$ cat src/rtl/ir_fetch.sv
// ir_fetch: issues one instruction-memory read per PC value and holds the returned word in the IR until the decoder takes it.
// Optional performance counters are built only when IR_FETCH_PERF_EN is defined.
module ir_fetch #(
    parameter int unsigned                 data_size    = 32,
    parameter int unsigned                 address_size = 10,
    parameter logic [address_size-1:0]     im_start     = 'h80,
    parameter int unsigned                 cnt_size     = 32
) (
    input  logic                    local_clock,
    input  logic                    reset,
    input  logic [address_size-1:0] pc,
    input  logic                    flush,
    output logic                    im_req,
    output logic [address_size-1:0] im_addr,
    input  logic [data_size-1:0]    im_rdata,
    input  logic                    im_ack,
    output logic [data_size-1:0]    ir,
    output logic                    ir_valid,
    input  logic                    ir_ready,
    output logic                    ir_enable,
    output logic [cnt_size-1:0]     fetch_cnt,
    output logic [cnt_size-1:0]     stall_cnt
);

    typedef enum logic [1:0] {
        IDLE,
        REQ,
        HOLD,
        SETTLE
    } state_t;

    state_t                  state_q, state_d;
    logic [address_size-1:0] im_addr_q, im_addr_d;
    logic [data_size-1:0]    ir_q, ir_d;
    logic                    ir_valid_q, ir_valid_d;
    logic                    drop_q, drop_d;
    logic                    im_req_c, ir_enable_c;

    always_comb begin
        state_d     = state_q;
        im_addr_d   = im_addr_q;
        ir_d        = ir_q;
        ir_valid_d  = ir_valid_q;
        drop_d      = drop_q;
        im_req_c    = 1'b0;
        ir_enable_c = 1'b0;
        case (state_q)
            IDLE: begin
                state_d   = REQ;
                im_addr_d = pc;
            end
            REQ: begin
                im_req_c = 1'b1;
                if (im_ack) begin
                    // A flush landing on the ack cycle poisons that word just like an earlier one.
                    if (drop_q || flush) begin
                        drop_d  = 1'b0;
                        state_d = SETTLE;
                    end else begin
                        ir_d       = im_rdata;
                        ir_valid_d = 1'b1;
                        state_d    = HOLD;
                    end
                end else if (flush) begin
                    drop_d = 1'b1;
                end
            end
            HOLD: begin
                if (flush) begin
                    ir_valid_d = 1'b0;
                    state_d    = SETTLE;
                end else if (ir_ready) begin
                    ir_enable_c = 1'b1;
                    ir_valid_d  = 1'b0;
                    state_d     = SETTLE;
                end
            end
            SETTLE: begin
                state_d   = REQ;
                im_addr_d = pc;
            end
            default: state_d = IDLE;
        endcase
    end

    always_ff @(posedge local_clock) begin
        if (reset) begin
            state_q    <= IDLE;
            im_addr_q  <= im_start;
            ir_q       <= '0;
            ir_valid_q <= 1'b0;
            drop_q     <= 1'b0;
        end else begin
            state_q    <= state_d;
            im_addr_q  <= im_addr_d;
            ir_q       <= ir_d;
            ir_valid_q <= ir_valid_d;
            drop_q     <= drop_d;
        end
    end

    assign im_req    = im_req_c;
    assign im_addr   = im_addr_q;
    assign ir        = ir_q;
    assign ir_valid  = ir_valid_q;
    assign ir_enable = ir_enable_c;

`ifdef IR_FETCH_PERF_EN
    logic [cnt_size-1:0] fetch_cnt_q, fetch_cnt_d;
    logic [cnt_size-1:0] stall_cnt_q, stall_cnt_d;
    logic                stall_c;

    always_comb begin
        stall_c     = ((state_q == REQ) && !im_ack) || ((state_q == HOLD) && !ir_ready);
        fetch_cnt_d = fetch_cnt_q;
        stall_cnt_d = stall_cnt_q;
        // Both counters stick at all-ones rather than wrapping.
        if (ir_enable_c && (fetch_cnt_q != '1))
            fetch_cnt_d = fetch_cnt_q + 1'b1;
        if (stall_c && (stall_cnt_q != '1))
            stall_cnt_d = stall_cnt_q + 1'b1;
    end

    always_ff @(posedge local_clock) begin
        if (reset) begin
            fetch_cnt_q <= '0;
            stall_cnt_q <= '0;
        end else begin
            fetch_cnt_q <= fetch_cnt_d;
            stall_cnt_q <= stall_cnt_d;
        end
    end

    assign fetch_cnt = fetch_cnt_q;
    assign stall_cnt = stall_cnt_q;
`else
    assign fetch_cnt = '0;
    assign stall_cnt = '0;
`endif

endmodule

$ cat config.mk
export PLATFORM = asap7
export DESIGN_NAME = ir_fetch
export DESIGN_NICKNAME = d
export VERILOG_FILES = /design/src/rtl/ir_fetch.sv
export SDC_FILE = /design/constraint.sdc
export NUM_CORES = 1
export LEC_CHECK = 0
export ABC_AREA = 1
export BUFFER_PORTS_ARGS = -buffer_cell BUFx2_ASAP7_75t_R
export CORE_UTILIZATION = 45
export CORNER = BC
export CTS_CLUSTER_DIAMETER = 8
export DETAILED_ROUTE_END_ITERATION = 16
export PLACE_DENSITY = 0.77
export SETUP_SLACK_MARGIN = 10.0
export SLEW_MARGIN = 10
export SYNTH_ARGS = -nofsm -noshare
export SYNTH_HDL_FRONTEND = slang
export SYNTH_SLANG_ARGS = --single-unit
$ cat constraint.sdc
# times in ps, capacitances in fF
create_clock -name local_clock -period 205 [get_ports local_clock]
set_input_delay 41 -clock local_clock [delete_from_list [all_inputs] [get_ports local_clock]]
set_output_delay 41 -clock local_clock [all_outputs]
set_load 2 [all_outputs]
After elaboration in Yosys (flattened, before gate mapping)
Index checks and enable logic that the tools add are counted.

Word-level logic and storage cells: 39. Register bits: 46. Input port bits: 47.

Muxes and demuxes: 17. Eq/ne operators: 7. Reduce and logical (&&, ||, !) cells: 9. Bitwise logic cells: 1.

Operator list (count): 1-bit 2-to-1 mux (12); 2-bit 2-to-1 mux (3); 2-bit case mux with 3 select lines (1); 3-bit AND reduction (2); 2-bit == test, second input constant (2); 2-bit != test, second input constant (2); 4-bit AND reduction (1); 2-bit nonzero test (2); 3-bit != test, second input constant (1); 2-bit by 1-bit == test with 1-bit output, second input constant (1); 2-bit zero test (1); 2-bit by 1-bit != test with 1-bit output, second input constant (1); 1-bit case mux with 2 select lines (1); 2-bit AND reduction (1); 2-bit OR reduction (1); 1-bit logical OR (1); 1-bit NOT (1).

Longest topological paths before layout
Gate-level depths: netlist of run 1.

Depth after elaboration: 4. Gate-level depth with buffers: 6. Mapped depth without buffers: 5.

Worst setup path before layout of run 1
No wires, ideal clock.

Kind: register to register. From: register state_q[1]. To: register im_addr_q[8], in the netlist im_addr[8]. Required time: 190.0 ps. Setup time: 15.0 ps. Slack: 39.9 ps. Arrival: 150.1 ps. Cell stages (with the launch flop): 7. Cells stage by stage: DFFHQNx1 -> INVx1 -> NAND2x2 -> NAND2x2 -> BUFx6f -> OAI21x1 -> AOI21x1.

Word-level cells in the longest chain between the ends: 2. Elaborated cells between the ends (all ways): 3.

RTL lines: from (decl) (line 32) `state_t state_q, state_d;`; from (signal assigned) (line 94) `state_q <= state_d;`; 2-bit == test / 2-bit zero test (equally long branches) (line 47) `case (state_q)`; 2-bit OR reduction (no source line) *; to (signal assigned) (line 89) `im_addr_q <= im_start;`; to (signal assigned) (line 95) `im_addr_q <= im_addr_d;`; to (decl) (line 33) `logic [address_size-1:0] im_addr_q, im_addr_d;`.

Mark *: on every way between the ends. The rest lies on a longest branch, timed or not. A chain may end at the register's enable or synchronous reset.

Worst setup path in the final report of run 1
From: register state_q[1]. To: output ir_enable.

Word-level cells in the longest chain between the ends: 2.

RTL lines: 2-bit == test (line 47); 1-bit 2-to-1 mux (line 47); to (decl) (line 20) `output logic ir_enable,`.

Every way passes these cells.

==> results of run 1 <==
==> registers in the layout, summed over array words and instances (netlist names) <==
name	count
ir	32
im_addr	10
state_q	2
drop_q	1
ir_valid	1
==> path summary, 6_finish.rpt <==
kind                            from                      end  slack (ps)  depth (start not counted)
max          state_q[1]$_SDFFE_PP0P_                ir_enable          15                          3
min                            pc[1]  im_addr[1]$_SDFFE_PP0P_          12                          3
max reg2reg  state_q[1]$_SDFFE_PP0P_  im_addr[6]$_SDFFE_PP0P_          39                          5
min reg2reg  im_addr[8]$_SDFFE_PP0P_  im_addr[8]$_SDFFE_PP0P_          37                          1
==> where the power goes <==
group	total (mW)	internal [mW]	leakage [nW]	switching, mW
sequential	0.372	0.361	7.52	0.0106
clock	0.193	0.0842	0.576	0.109
combinational	0.173	0.0574	15.9	0.116
total	0.738	0.503	24.0	0.235
==> synth_stat cells <==
cell type and count:
AND3x1 2, AOI21x1 43, BUFx2 74, BUFx3 4
BUFx6f 1, DFFHQNx1 46, INVx1 47, INVx3 1
NAND2x1 34, NAND2x2 4, NAND3x1 2, NAND3x2 1
NOR2x1 2, NOR2x2 1, OA21x2 2, OAI21x1 43
OR2x2 1, TIELOx1 1
==> timing repair <==
item	4_1_cts	5_1_grt
endpoints found under the setup margin	2	2
gates resized for setup	1	0
setup buffers	1	0
==> kinds of logic after synthesis <==
family | share of synthesized area [%]
other cells | 0.120
compound gates | 28.1
buf+inv | 22.0
flops | 36.8
simple gates | 13.0
==> metrics by stage <==
| step | setup WS [ps] | util, % | power, mW | instance area, sq um |
|---|---|---|---|---|
| final | 15.0 | 54.4 | 0.738 | 43.4 |
| after global placement | 41.7 | 53.3 | 0.556 | 42.6 |
| after detailed placement | 37.5 | 53.3 | 0.558 | 42.6 |
| after CTS | 13.1 | 54.4 | 0.742 | 43.4 |
| after floorplan | 39.9 | - | 0.536 | 39.2 |
| after global routing | 7.72 | 54.4 | 0.760 | 43.4 |
==> layout make-up <==
type                    count  area (sq um)
fillers                   473          36.4
multi-input cells         135          15.0
flip-flops and latches     46          13.4
repair buffers             99          7.39
tie cells                  64          2.80
inverters                  48          2.13
well taps                  66          1.92
clock buffers               8         0.787
==> worst max-delay path, delay by kind of cell, from the launching register on <==
kind	cells	cell delay [ps]
and+or+nand+nor	2	36
buffers and inverters	1	15
DFF	1	58
==> metal layers <==
metal / track usage [%] / part of all wire (%) / routed length [um] / up-vias
M3: 13.1 / 44 / 304 / 191
M7: 0 / 0 / 0 / -
M4: 4.43 / 13 / 92 / 85
M1: - / - / - / 1006
M6: 0 / 0 / 0 / 0
M5: 3.64 / 8.6 / 59 / 0
M2: 12.8 / 33 / 227 / 1201
==> flow_metrics.py, run 1 <==
metrics = {
    "synthesis": {
        "synth_area_per_cell_sq_um": 0.118,
        "yosysSeqAreaShare_pct": 36.8,
        "synth-seq-cells": 46,
        "synth_top_area_share_pct": 36.8,
        "yosysTopAreaCell": "DFFHQNx1",
        "synth_warnings": 1,
        "yosysUniqueCellTypes": 18,
        "synth_area_leaders": "DFFHQNx1 37%, BUFx2 15%, AOI21x1 14%, OAI21x1 14%, NAND2x1 8.2%",
        "syn_area_sq_um": 36.5,
        "synthCells": 309,
    },
    "global_route": {
        "gr-total-overflow": 0,
        "grt_pass1_vias": 2613,
        "grt_pass1_wl_um": 1100,
        "grt_use_total_pct": 6.86,
        "grt_max_degree": 35,
    },
    "timing": {
        "hold_viol": 0,
        "max_freq_ghz": 5.26,
        "fin_setup_tns_ps": 0,
        "tightest_slew_ps": 110,
        "finClkSkew_ps": 2.56,
        "slew_viol_final": 0,
        "slew_headroom_pct": 65.7,
        "period_needed_ps": 190,
        "rsz0062_at_grt": "yes",
        "setup_viol": 0,
        "finalHoldWorstSlack_ps": 11.8,
        "fin_crit_sh_pct": 92.7,
    },
    "clock_tree": {
        "cts_max_level": 2,
        "cts_made_buffers": 5,
        "clock_latency_ps": 39,
        "cts_tree": "built",
        "root_buffer": "BUFx2",
        "cts_sinks": 46,
        "ctsHoldBuffers": 0,
        "path_clk_slew_ps": 29,
        "clockBufferDepth": 2,
    },
    "finish": {
        "final_common_cell": "BUFx2",
        "area_growth_pct": 19.2,
        "antenna_cells": 0,
        "stdcell_count": 466,
        "drive_gt1_share_pct": 29.5,
        "final_cell_mix": "97 x BUFx2, 64 x TIELOx1, 47 x INVx1, 45 x DFFHQNx1",
        "final_nets": 446,
    },
    "detailed_routing": {
        "final_antenna_net_count": 0,
        "drtPass1Iterations": 3,
        "routed_wl_um": 684,
        "wl_per_cell_um": 1.47,
        "viasPerCell": 5.33,
        "drt-initial-drc-count": 60,
        "vias": 2483,
        "drc_errors": 0,
    },
    "power": {
        "power_leakage_nw": 24.0,
        "power.density_mw_per_mm2": 17000,
        "ir_worst_vdd_v": 0.00493,
    },
    "floorplan": {
        "fp.coreArea_sq_um": 79.9,
        "design.portCount": 156,
        "dieWidth_um": 11.0,
        "die-area_sq_um": 121,
        "rows": 33,
        "die_h_um": 11.0,
        "initial_core_util_pct": 45.7,
    },
    "setup_path": {
        "crit_path_start_kind": "flop",
        "slowest_stage": "DFFHQNx2",
        "crit_path_max_fanout": 4,
        "end_kind": "output port",
        "path_cells": "NOR2x1, AND3x1, BUFx2",
        "cpPeakStageDelay_ps": 58,
        "crit_arrival_ps": 149,
        "crit_type": "flop to output port",
        "required_ps": 164,
    },
    "run_status": {
        "status": "complete, no violations",
    },
    "placed_design": {
        "numPortBuffers": 91,
        "place_inst": 457,
        "place_hpwl_um": 548,
        "routabilityCongestion": 0.526,
    },
    "run": {
        "drv_cap": 0,
    },
    "min_path": {
        "hold_path.class": "primary input to flop",
    },
}
Note: power is estimated with default switching activity, not from simulation.
==> run 2: changes to the inputs <==
--- a/config.mk
+++ b/config.mk
@@ -12,7 +12,6 @@
 export CTS_CLUSTER_DIAMETER = 8
 export DETAILED_ROUTE_END_ITERATION = 16
 export PLACE_DENSITY = 0.77
-export SETUP_SLACK_MARGIN = 10.0
 export SLEW_MARGIN = 10
 export SYNTH_ARGS = -nofsm -noshare
 export SYNTH_HDL_FRONTEND = slang
==> constraint.sdc (replaced) <==
# times in ps, capacitances in fF
create_clock -name local_clock -period 245 [get_ports local_clock]
set_input_delay 49 -clock local_clock [delete_from_list [all_inputs] [get_ports local_clock]]
set_output_delay 49 -clock local_clock [all_outputs]
set_load 2 [all_outputs]
==> run 2 against run 1 <==
  * Sequential share of layout area increased by 0.16 points
  * Largest cell class unchanged
  * Sequential power is 16% lower
  * Highest routed layer unchanged
  * Critical path depth grew 1
  * Global-route usage fell by 0.14 points
  * Final cell count down 0.64%
  * Die area is the same
==> flow_metrics.py, run 2 (synthesis gave the netlist of run 1 again) <==
metrics = {
    "run_status": {
        "status": "complete, no violations",
    },
    "global_route": {
        "use_m4_pct": 4.30,
        "busiest_layer": "M3",
        "grt_max_degree": 35,
        "grt_use_total_pct": 6.72,
        "use_m3_pct": 13.0,
        "gr-total-overflow": 0,
        "grt_pass1_vias": 2588,
        "grt_pass1_wl_um": 1080,
        "globalRoutem2Util_pct": 12.1,
    },
    "timing": {
        "hold_viol": 0,
        "slew_viol_final": 0,
        "period_needed_ps": 205,
        "fin_crit_sh_pct": 83.7,
        "slew_headroom_pct": 61.6,
        "setup_viol": 0,
        "fin_setup_tns_ps": 0,
        "rsz0062_at_grt": "no",
        "tightest_slew_ps": 123,
        "max_freq_ghz": 4.88,
        "finClkSkew_ps": 3.62,
    },
    "floorplan": {
        "design.portCount": 156,
        "rows": 33,
        "fp.coreArea_sq_um": 79.9,
        "initial_core_util_pct": 45.7,
        "die-area_sq_um": 121,
        "die_h_um": 11.0,
        "dieWidth_um": 11.0,
    },
    "setup_path": {
        "slowest_stage": "DFFHQNx1",
        "crit_arrival_ps": 156,
        "path_cells": "INVx3, NOR2x1, AND3x1, BUFx2",
        "required_ps": 196,
        "crit_type": "flop to output port",
        "crit_buf_inv": 2,
        "crit_path_start_kind": "flop",
        "crit_path_max_fanout": 3,
        "crit_family": "flip-flops",
        "end_kind": "output port",
        "cpPeakStageDelay_ps": 53,
    },
    "clock_tree": {
        "cts_resized": 0,
        "path_clk_slew_ps": 31,
        "clock_latency_ps": 40,
        "cts_made_buffers": 5,
        "cts_sinks": 46,
        "ctsHoldBuffers": 0,
        "root_buffer": "BUFx2",
        "cts_tree": "built",
        "cts_max_level": 2,
        "clockBufferDepth": 2,
        "postCtsSetupRepairBufs": 0,
    },
    "finish": {
        "final_cell_mix": "97 x BUFx2, 64 x TIELOx1, 47 x INVx1, 46 x DFFHQNx1",
        "stdcell_count": 463,
        "final_common_cell": "BUFx2",
        "largest_reg_flops": 32,
        "fin_area_sq_um": 43.2,
        "antenna_cells": 0,
        "fillers": 435,
        "drive_gt1_share_pct": 28.7,
        "final_nets": 443,
        "area_growth_pct": 18.4,
    },
    "placed_design": {
        "placed_area_sq_um": 42.4,
        "place_inst": 455,
        "routabilityCongestion": 0.516,
        "numPortBuffers": 91,
        "place_hpwl_um": 528,
    },
    "run": {
        "drv_cap": 0,
    },
    "detailed_routing": {
        "m3_wirelength_um": 292,
        "vias": 2406,
        "drtPass1Iterations": 2,
        "final_antenna_net_count": 0,
        "wl_per_cell_um": 1.43,
        "drc_errors": 0,
        "routed_wl_um": 663,
        "m4_length_um": 80,
        "wl_m2_um": 228,
        "drt-initial-drc-count": 31,
        "viasPerCell": 5.20,
    },
    "min_path": {
        "hold_path.class": "primary input to flop",
    },
    "power": {
        "power.density_mw_per_mm2": 14300,
        "p_total_uw": 617,
        "ir_worst_vdd_v": 0.00407,
        "power_leakage_nw": 23.7,
    },
}
-- run 2: changes by cell type in the layout (fill, tap and decap cells not counted), sizes merged --
cell / change
BUF: -3
-- run 2: worst paths after layout --
path                                         startpoint                       to  slack [ps]  depth (start not counted)
worst max-delay path            state_q[0]$_SDFFE_PP0P_                ir_enable          40                          4
worst min-delay path                              pc[4]  im_addr[4]$_SDFFE_PP0P_          19                          3
worst max register to register  state_q[1]$_SDFFE_PP0P_      ir[21]$_SDFFE_PP0P_          67                          4
worst min register to register  im_addr[4]$_SDFFE_PP0P_  im_addr[4]$_SDFFE_PP0P_          37                          1
-- run 2: power breakdown --
| group | switching [mW] | internal, mW |
|---|---|---|
| logic | 0.0958 | 0.0469 |
| registers | 0.00901 | 0.302 |
| clock network | 0.0923 | 0.0705 |
-- run 2: stage by stage --
stage | worst slack, ps | hold WS [ps] | utilization (%)
after CTS | 37.9 | 18.3 | 54.1
after floorplan | 79.9 | 35.1 | -
after global placement | 52.7 | 35.9 | 53.1
after detailed placement | 50.5 | 36.2 | 53.1
after global routing | 33.6 | 17.4 | 54.1
final | 40.0 | 19.3 | 54.1
-- run 2: per-layer routing --
metal / up-vias / part of all wire, %
M7: - / 0
M6: 0 / 0
M5: 0 / 9.4
M4: 88 / 12
M3: 169 / 44
M2: 1149 / 34
M1: 1000 / -
-- run 2: cell type report --
type                            instances  area (sq um)  area share, %
Multi-Input combinational cell        135          15.0           34.7
Sequential cell                        46          13.4           31.1
Timing Repair Buffer                   96          7.13           16.5
Tie cell                               64          2.80           6.48
Inverter                               48          2.13           4.93
Tap cell                               66          1.92           4.46
Clock buffer                            8         0.787           1.82
-- run 2: tightest hold or removal path, stage by stage --
cell,delay (ps)
BUFx2,11
OAI21x1,8
AOI21x1,6
==> run 3: changes to the inputs <==
--- a/config.mk
+++ b/config.mk
@@ -7,11 +7,11 @@
 export LEC_CHECK = 0
 export ABC_AREA = 1
 export BUFFER_PORTS_ARGS = -buffer_cell BUFx2_ASAP7_75t_R
-export CORE_UTILIZATION = 45
+export CORE_UTILIZATION = 42
 export CORNER = BC
 export CTS_CLUSTER_DIAMETER = 8
 export DETAILED_ROUTE_END_ITERATION = 16
-export PLACE_DENSITY = 0.77
+export PLACE_DENSITY = 0.75
 export SLEW_MARGIN = 10
 export SYNTH_ARGS = -nofsm -noshare
 export SYNTH_HDL_FRONTEND = slang
==> constraint.sdc (replaced) <==
# times in ps, capacitances in fF
create_clock -name local_clock -period 170 [get_ports local_clock]
set_input_delay 34 -clock local_clock [delete_from_list [all_inputs] [get_ports local_clock]]
set_output_delay 34 -clock local_clock [all_outputs]
set_load 2 [all_outputs]
==> run 3 against run 2 <==
  * The run now ends with setup timing unresolved
  * Die area increased by 5.8%
  * Register-to-register slack worse by 67 ps
  * Clock power up 33%
  * Critical path type unchanged
==> flow_metrics.py, run 3 (synthesis gave the netlist of run 1 again) <==
metrics = {
    "timing": {
        "max_freq_ghz": 5.69,
        "slew_headroom_pct": 62.3,
        "layout_setup_ws_ps": -5.61,
        "rsz0062_at_grt": "yes",
        "period_needed_ps": 176,
        "slew_viol_final": 0,
        "tightest_slew_ps": 121,
        "setup_viol": 2,
        "finClkSkew_ps": 3.03,
        "fin_crit_sh_pct": 103,
        "finalHoldWorstSlack_ps": 2.45,
        "hold_viol": 0,
    },
    "finish": {
        "area_growth_pct": 28.9,
        "largest_reg_flops": 32,
        "drive_gt1_share_pct": 34.4,
        "final_nets": 468,
        "final_cell_mix": "94 x BUFx2, 64 x TIELOx1, 46 x INVx1, 45 x DFFHQNx1",
        "antenna_cells": 0,
        "fin_area_sq_um": 47.0,
        "final_common_cell": "BUFx2",
    },
    "setup_path": {
        "cpPeakStageDelay_ps": 48,
        "crit_path_max_fanout": 2,
        "cp-startpoint": "state_q[0]$_SDFFE_PP0P_",
        "r2r_slack_ps": 0.2,
        "required_ps": 136,
        "crit_type": "flop to output port",
        "rr_worst_depth": 9,
        "slowest_stage": "DFFHQNx1",
        "path_cells": "INVx3, NOR2x2, AND3x1, BUFx3",
        "cp.depth": 4,
        "r2r_end": "ir[24]$_SDFFE_PP0P_",
        "reg2reg_from": "state_q[0]$_SDFFE_PP0P_",
        "endpoint": "ir_enable",
        "crit_arrival_ps": 142,
        "crit_family": "flip-flops",
        "crit_path_start_kind": "flop",
        "end_kind": "output port",
        "crit_buf_inv": 2,
    },
    "global_route": {
        "grt_pass1_vias": 2648,
        "grt_use_total_pct": 6.78,
        "gr-total-overflow": 0,
        "grt_pass1_wl_um": 1110,
        "grt_max_degree": 35,
    },
    "floorplan": {
        "initial_core_util_pct": 42.8,
        "die_h_um": 11.3,
        "fp.coreArea_sq_um": 85.3,
        "rows": 34,
        "die-area_sq_um": 128,
        "design.portCount": 156,
        "dieWidth_um": 11.3,
    },
    "detailed_routing": {
        "wl_per_cell_um": 1.53,
        "drc_errors": 0,
        "drt-initial-drc-count": 83,
        "wl_m2_um": 256,
        "final_antenna_net_count": 0,
        "vias": 2601,
        "m4_length_um": 112,
        "m3_wirelength_um": 304,
        "drtPass1Iterations": 3,
        "routed_wl_um": 751,
        "viasPerCell": 5.31,
    },
    "power": {
        "p_sw_share_pct": 32.5,
        "seqPwrFrac_pct": 48.9,
        "power_leakage_nw": 28.2,
        "pwr-share-clk_pct": 23.6,
        "ir_worst_vdd_v": 0.00442,
        "internal-power_uw": 618,
        "power_frac_comb_pct": 27.4,
        "power.density_mw_per_mm2": 19500,
        "power_switching_uw": 298,
    },
    "placed_design": {
        "numPortBuffers": 91,
        "placed_area_sq_um": 43.2,
        "place_hpwl_um": 567,
        "routabilityCongestion": 0.566,
    },
    "min_path": {
        "hold_path.startpoint": "pc[1]",
        "hold_path.class": "primary input to flop",
    },
    "clock_tree": {
        "cts_made_buffers": 5,
        "clockBufferDepth": 2,
        "clock_latency_ps": 40,
        "path_clk_slew_ps": 32,
        "cts_max_level": 2,
        "cts_sinks": 46,
        "cts_tree": "built",
        "root_buffer": "BUFx2",
        "ctsHoldBuffers": 0,
    },
    "run_status": {
        "status": "finished with violations",
        "violations": "setup timing",
    },
    "run": {
        "drv_cap": 0,
    },
}
run 3: cell types whose count changed in the layout (fill, tap and decap cells not counted), moves of 3 or more:
cell	before	now
BUFx4f	1	4
BUFx12f	0	4
BUFx6f	1	11
BUFx3	4	15
NAND2x2	4	8
BUFx2	97	94
NAND2x1	34	31
run 3: final cells by class:
cell class                 instances  area [sq um]
clock buffer                       8         0.714
fill                             503          38.3
inverter                          48          2.14
multi-input combinational        136          15.4
sequential                        46          13.4
tap                               68          1.98
tie                               64          2.80
timing repair buffer             120          10.6
run 3: tightest hold or removal path, cell delays in order:
cell and delay, ps:
BUFx2 11, OAI21x1 8, AOI21x1 5
run 3: how the worst min path moves through the flow:
stage / to / slack, ps / depth (start not counted)
floorplan: im_addr[9]$_SDFFE_PP0P_ / 35 / 1
global placement: im_addr[4]$_SDFFE_PP0P_ / 36 / 1
detailed placement: im_addr[4]$_SDFFE_PP0P_ / 36 / 1
CTS: im_addr[4]$_SDFFE_PP0P_ / 2 / 3
global route: im_addr[3]$_SDFFE_PP0P_ / -0.4 / 3
finish: im_addr[1]$_SDFFE_PP0P_ / 2 / 3
run 3: timing repair:
item / CTS / global route
pin swaps: 2 / 7
setup buffers: 4 / 12
gates resized for setup: 4 / 29
cloned: 0 / 5
setup endpoints to repair: 2 / 33
run 3: per-layer routing:
metal | part of all wire [%] | GRT usage [%] | vias to the layer above
M6 | 0 | 0 | 0
M3 | 40 | 11.9 | 193
M5 | 10 | 4.10 | 0
M1 | - | - | 1051
M7 | 0 | 0 | -
M4 | 15 | 5.30 | 87
M2 | 34 | 12.5 | 1270
run 3: per-stage QoR:
step	TNS [ps]	util, %	instances	power [mW]	setup WS [ps]
after detailed placement	0	50.6	464	0.680	8.77
after global routing	-89.7	55.1	490	0.947	-11.8
after global placement	0	50.6	464	0.679	11.0
after CTS	-19.6	51.9	475	0.890	-15.1
final	-11.0	55.1	490	0.916	-5.61
after floorplan	0	-	372	0.646	4.92
run 3: power by group through the flow:
stage | logic (mW) | clock network, mW | registers [mW]
after floorplan | 0.182 | 0 | 0.464
after global placement | 0.214 | 0 | 0.465
after detailed placement | 0.215 | 0 | 0.465
after CTS | 0.220 | 0.221 | 0.449
after global routing | 0.264 | 0.234 | 0.450
final | 0.251 | 0.217 | 0.448
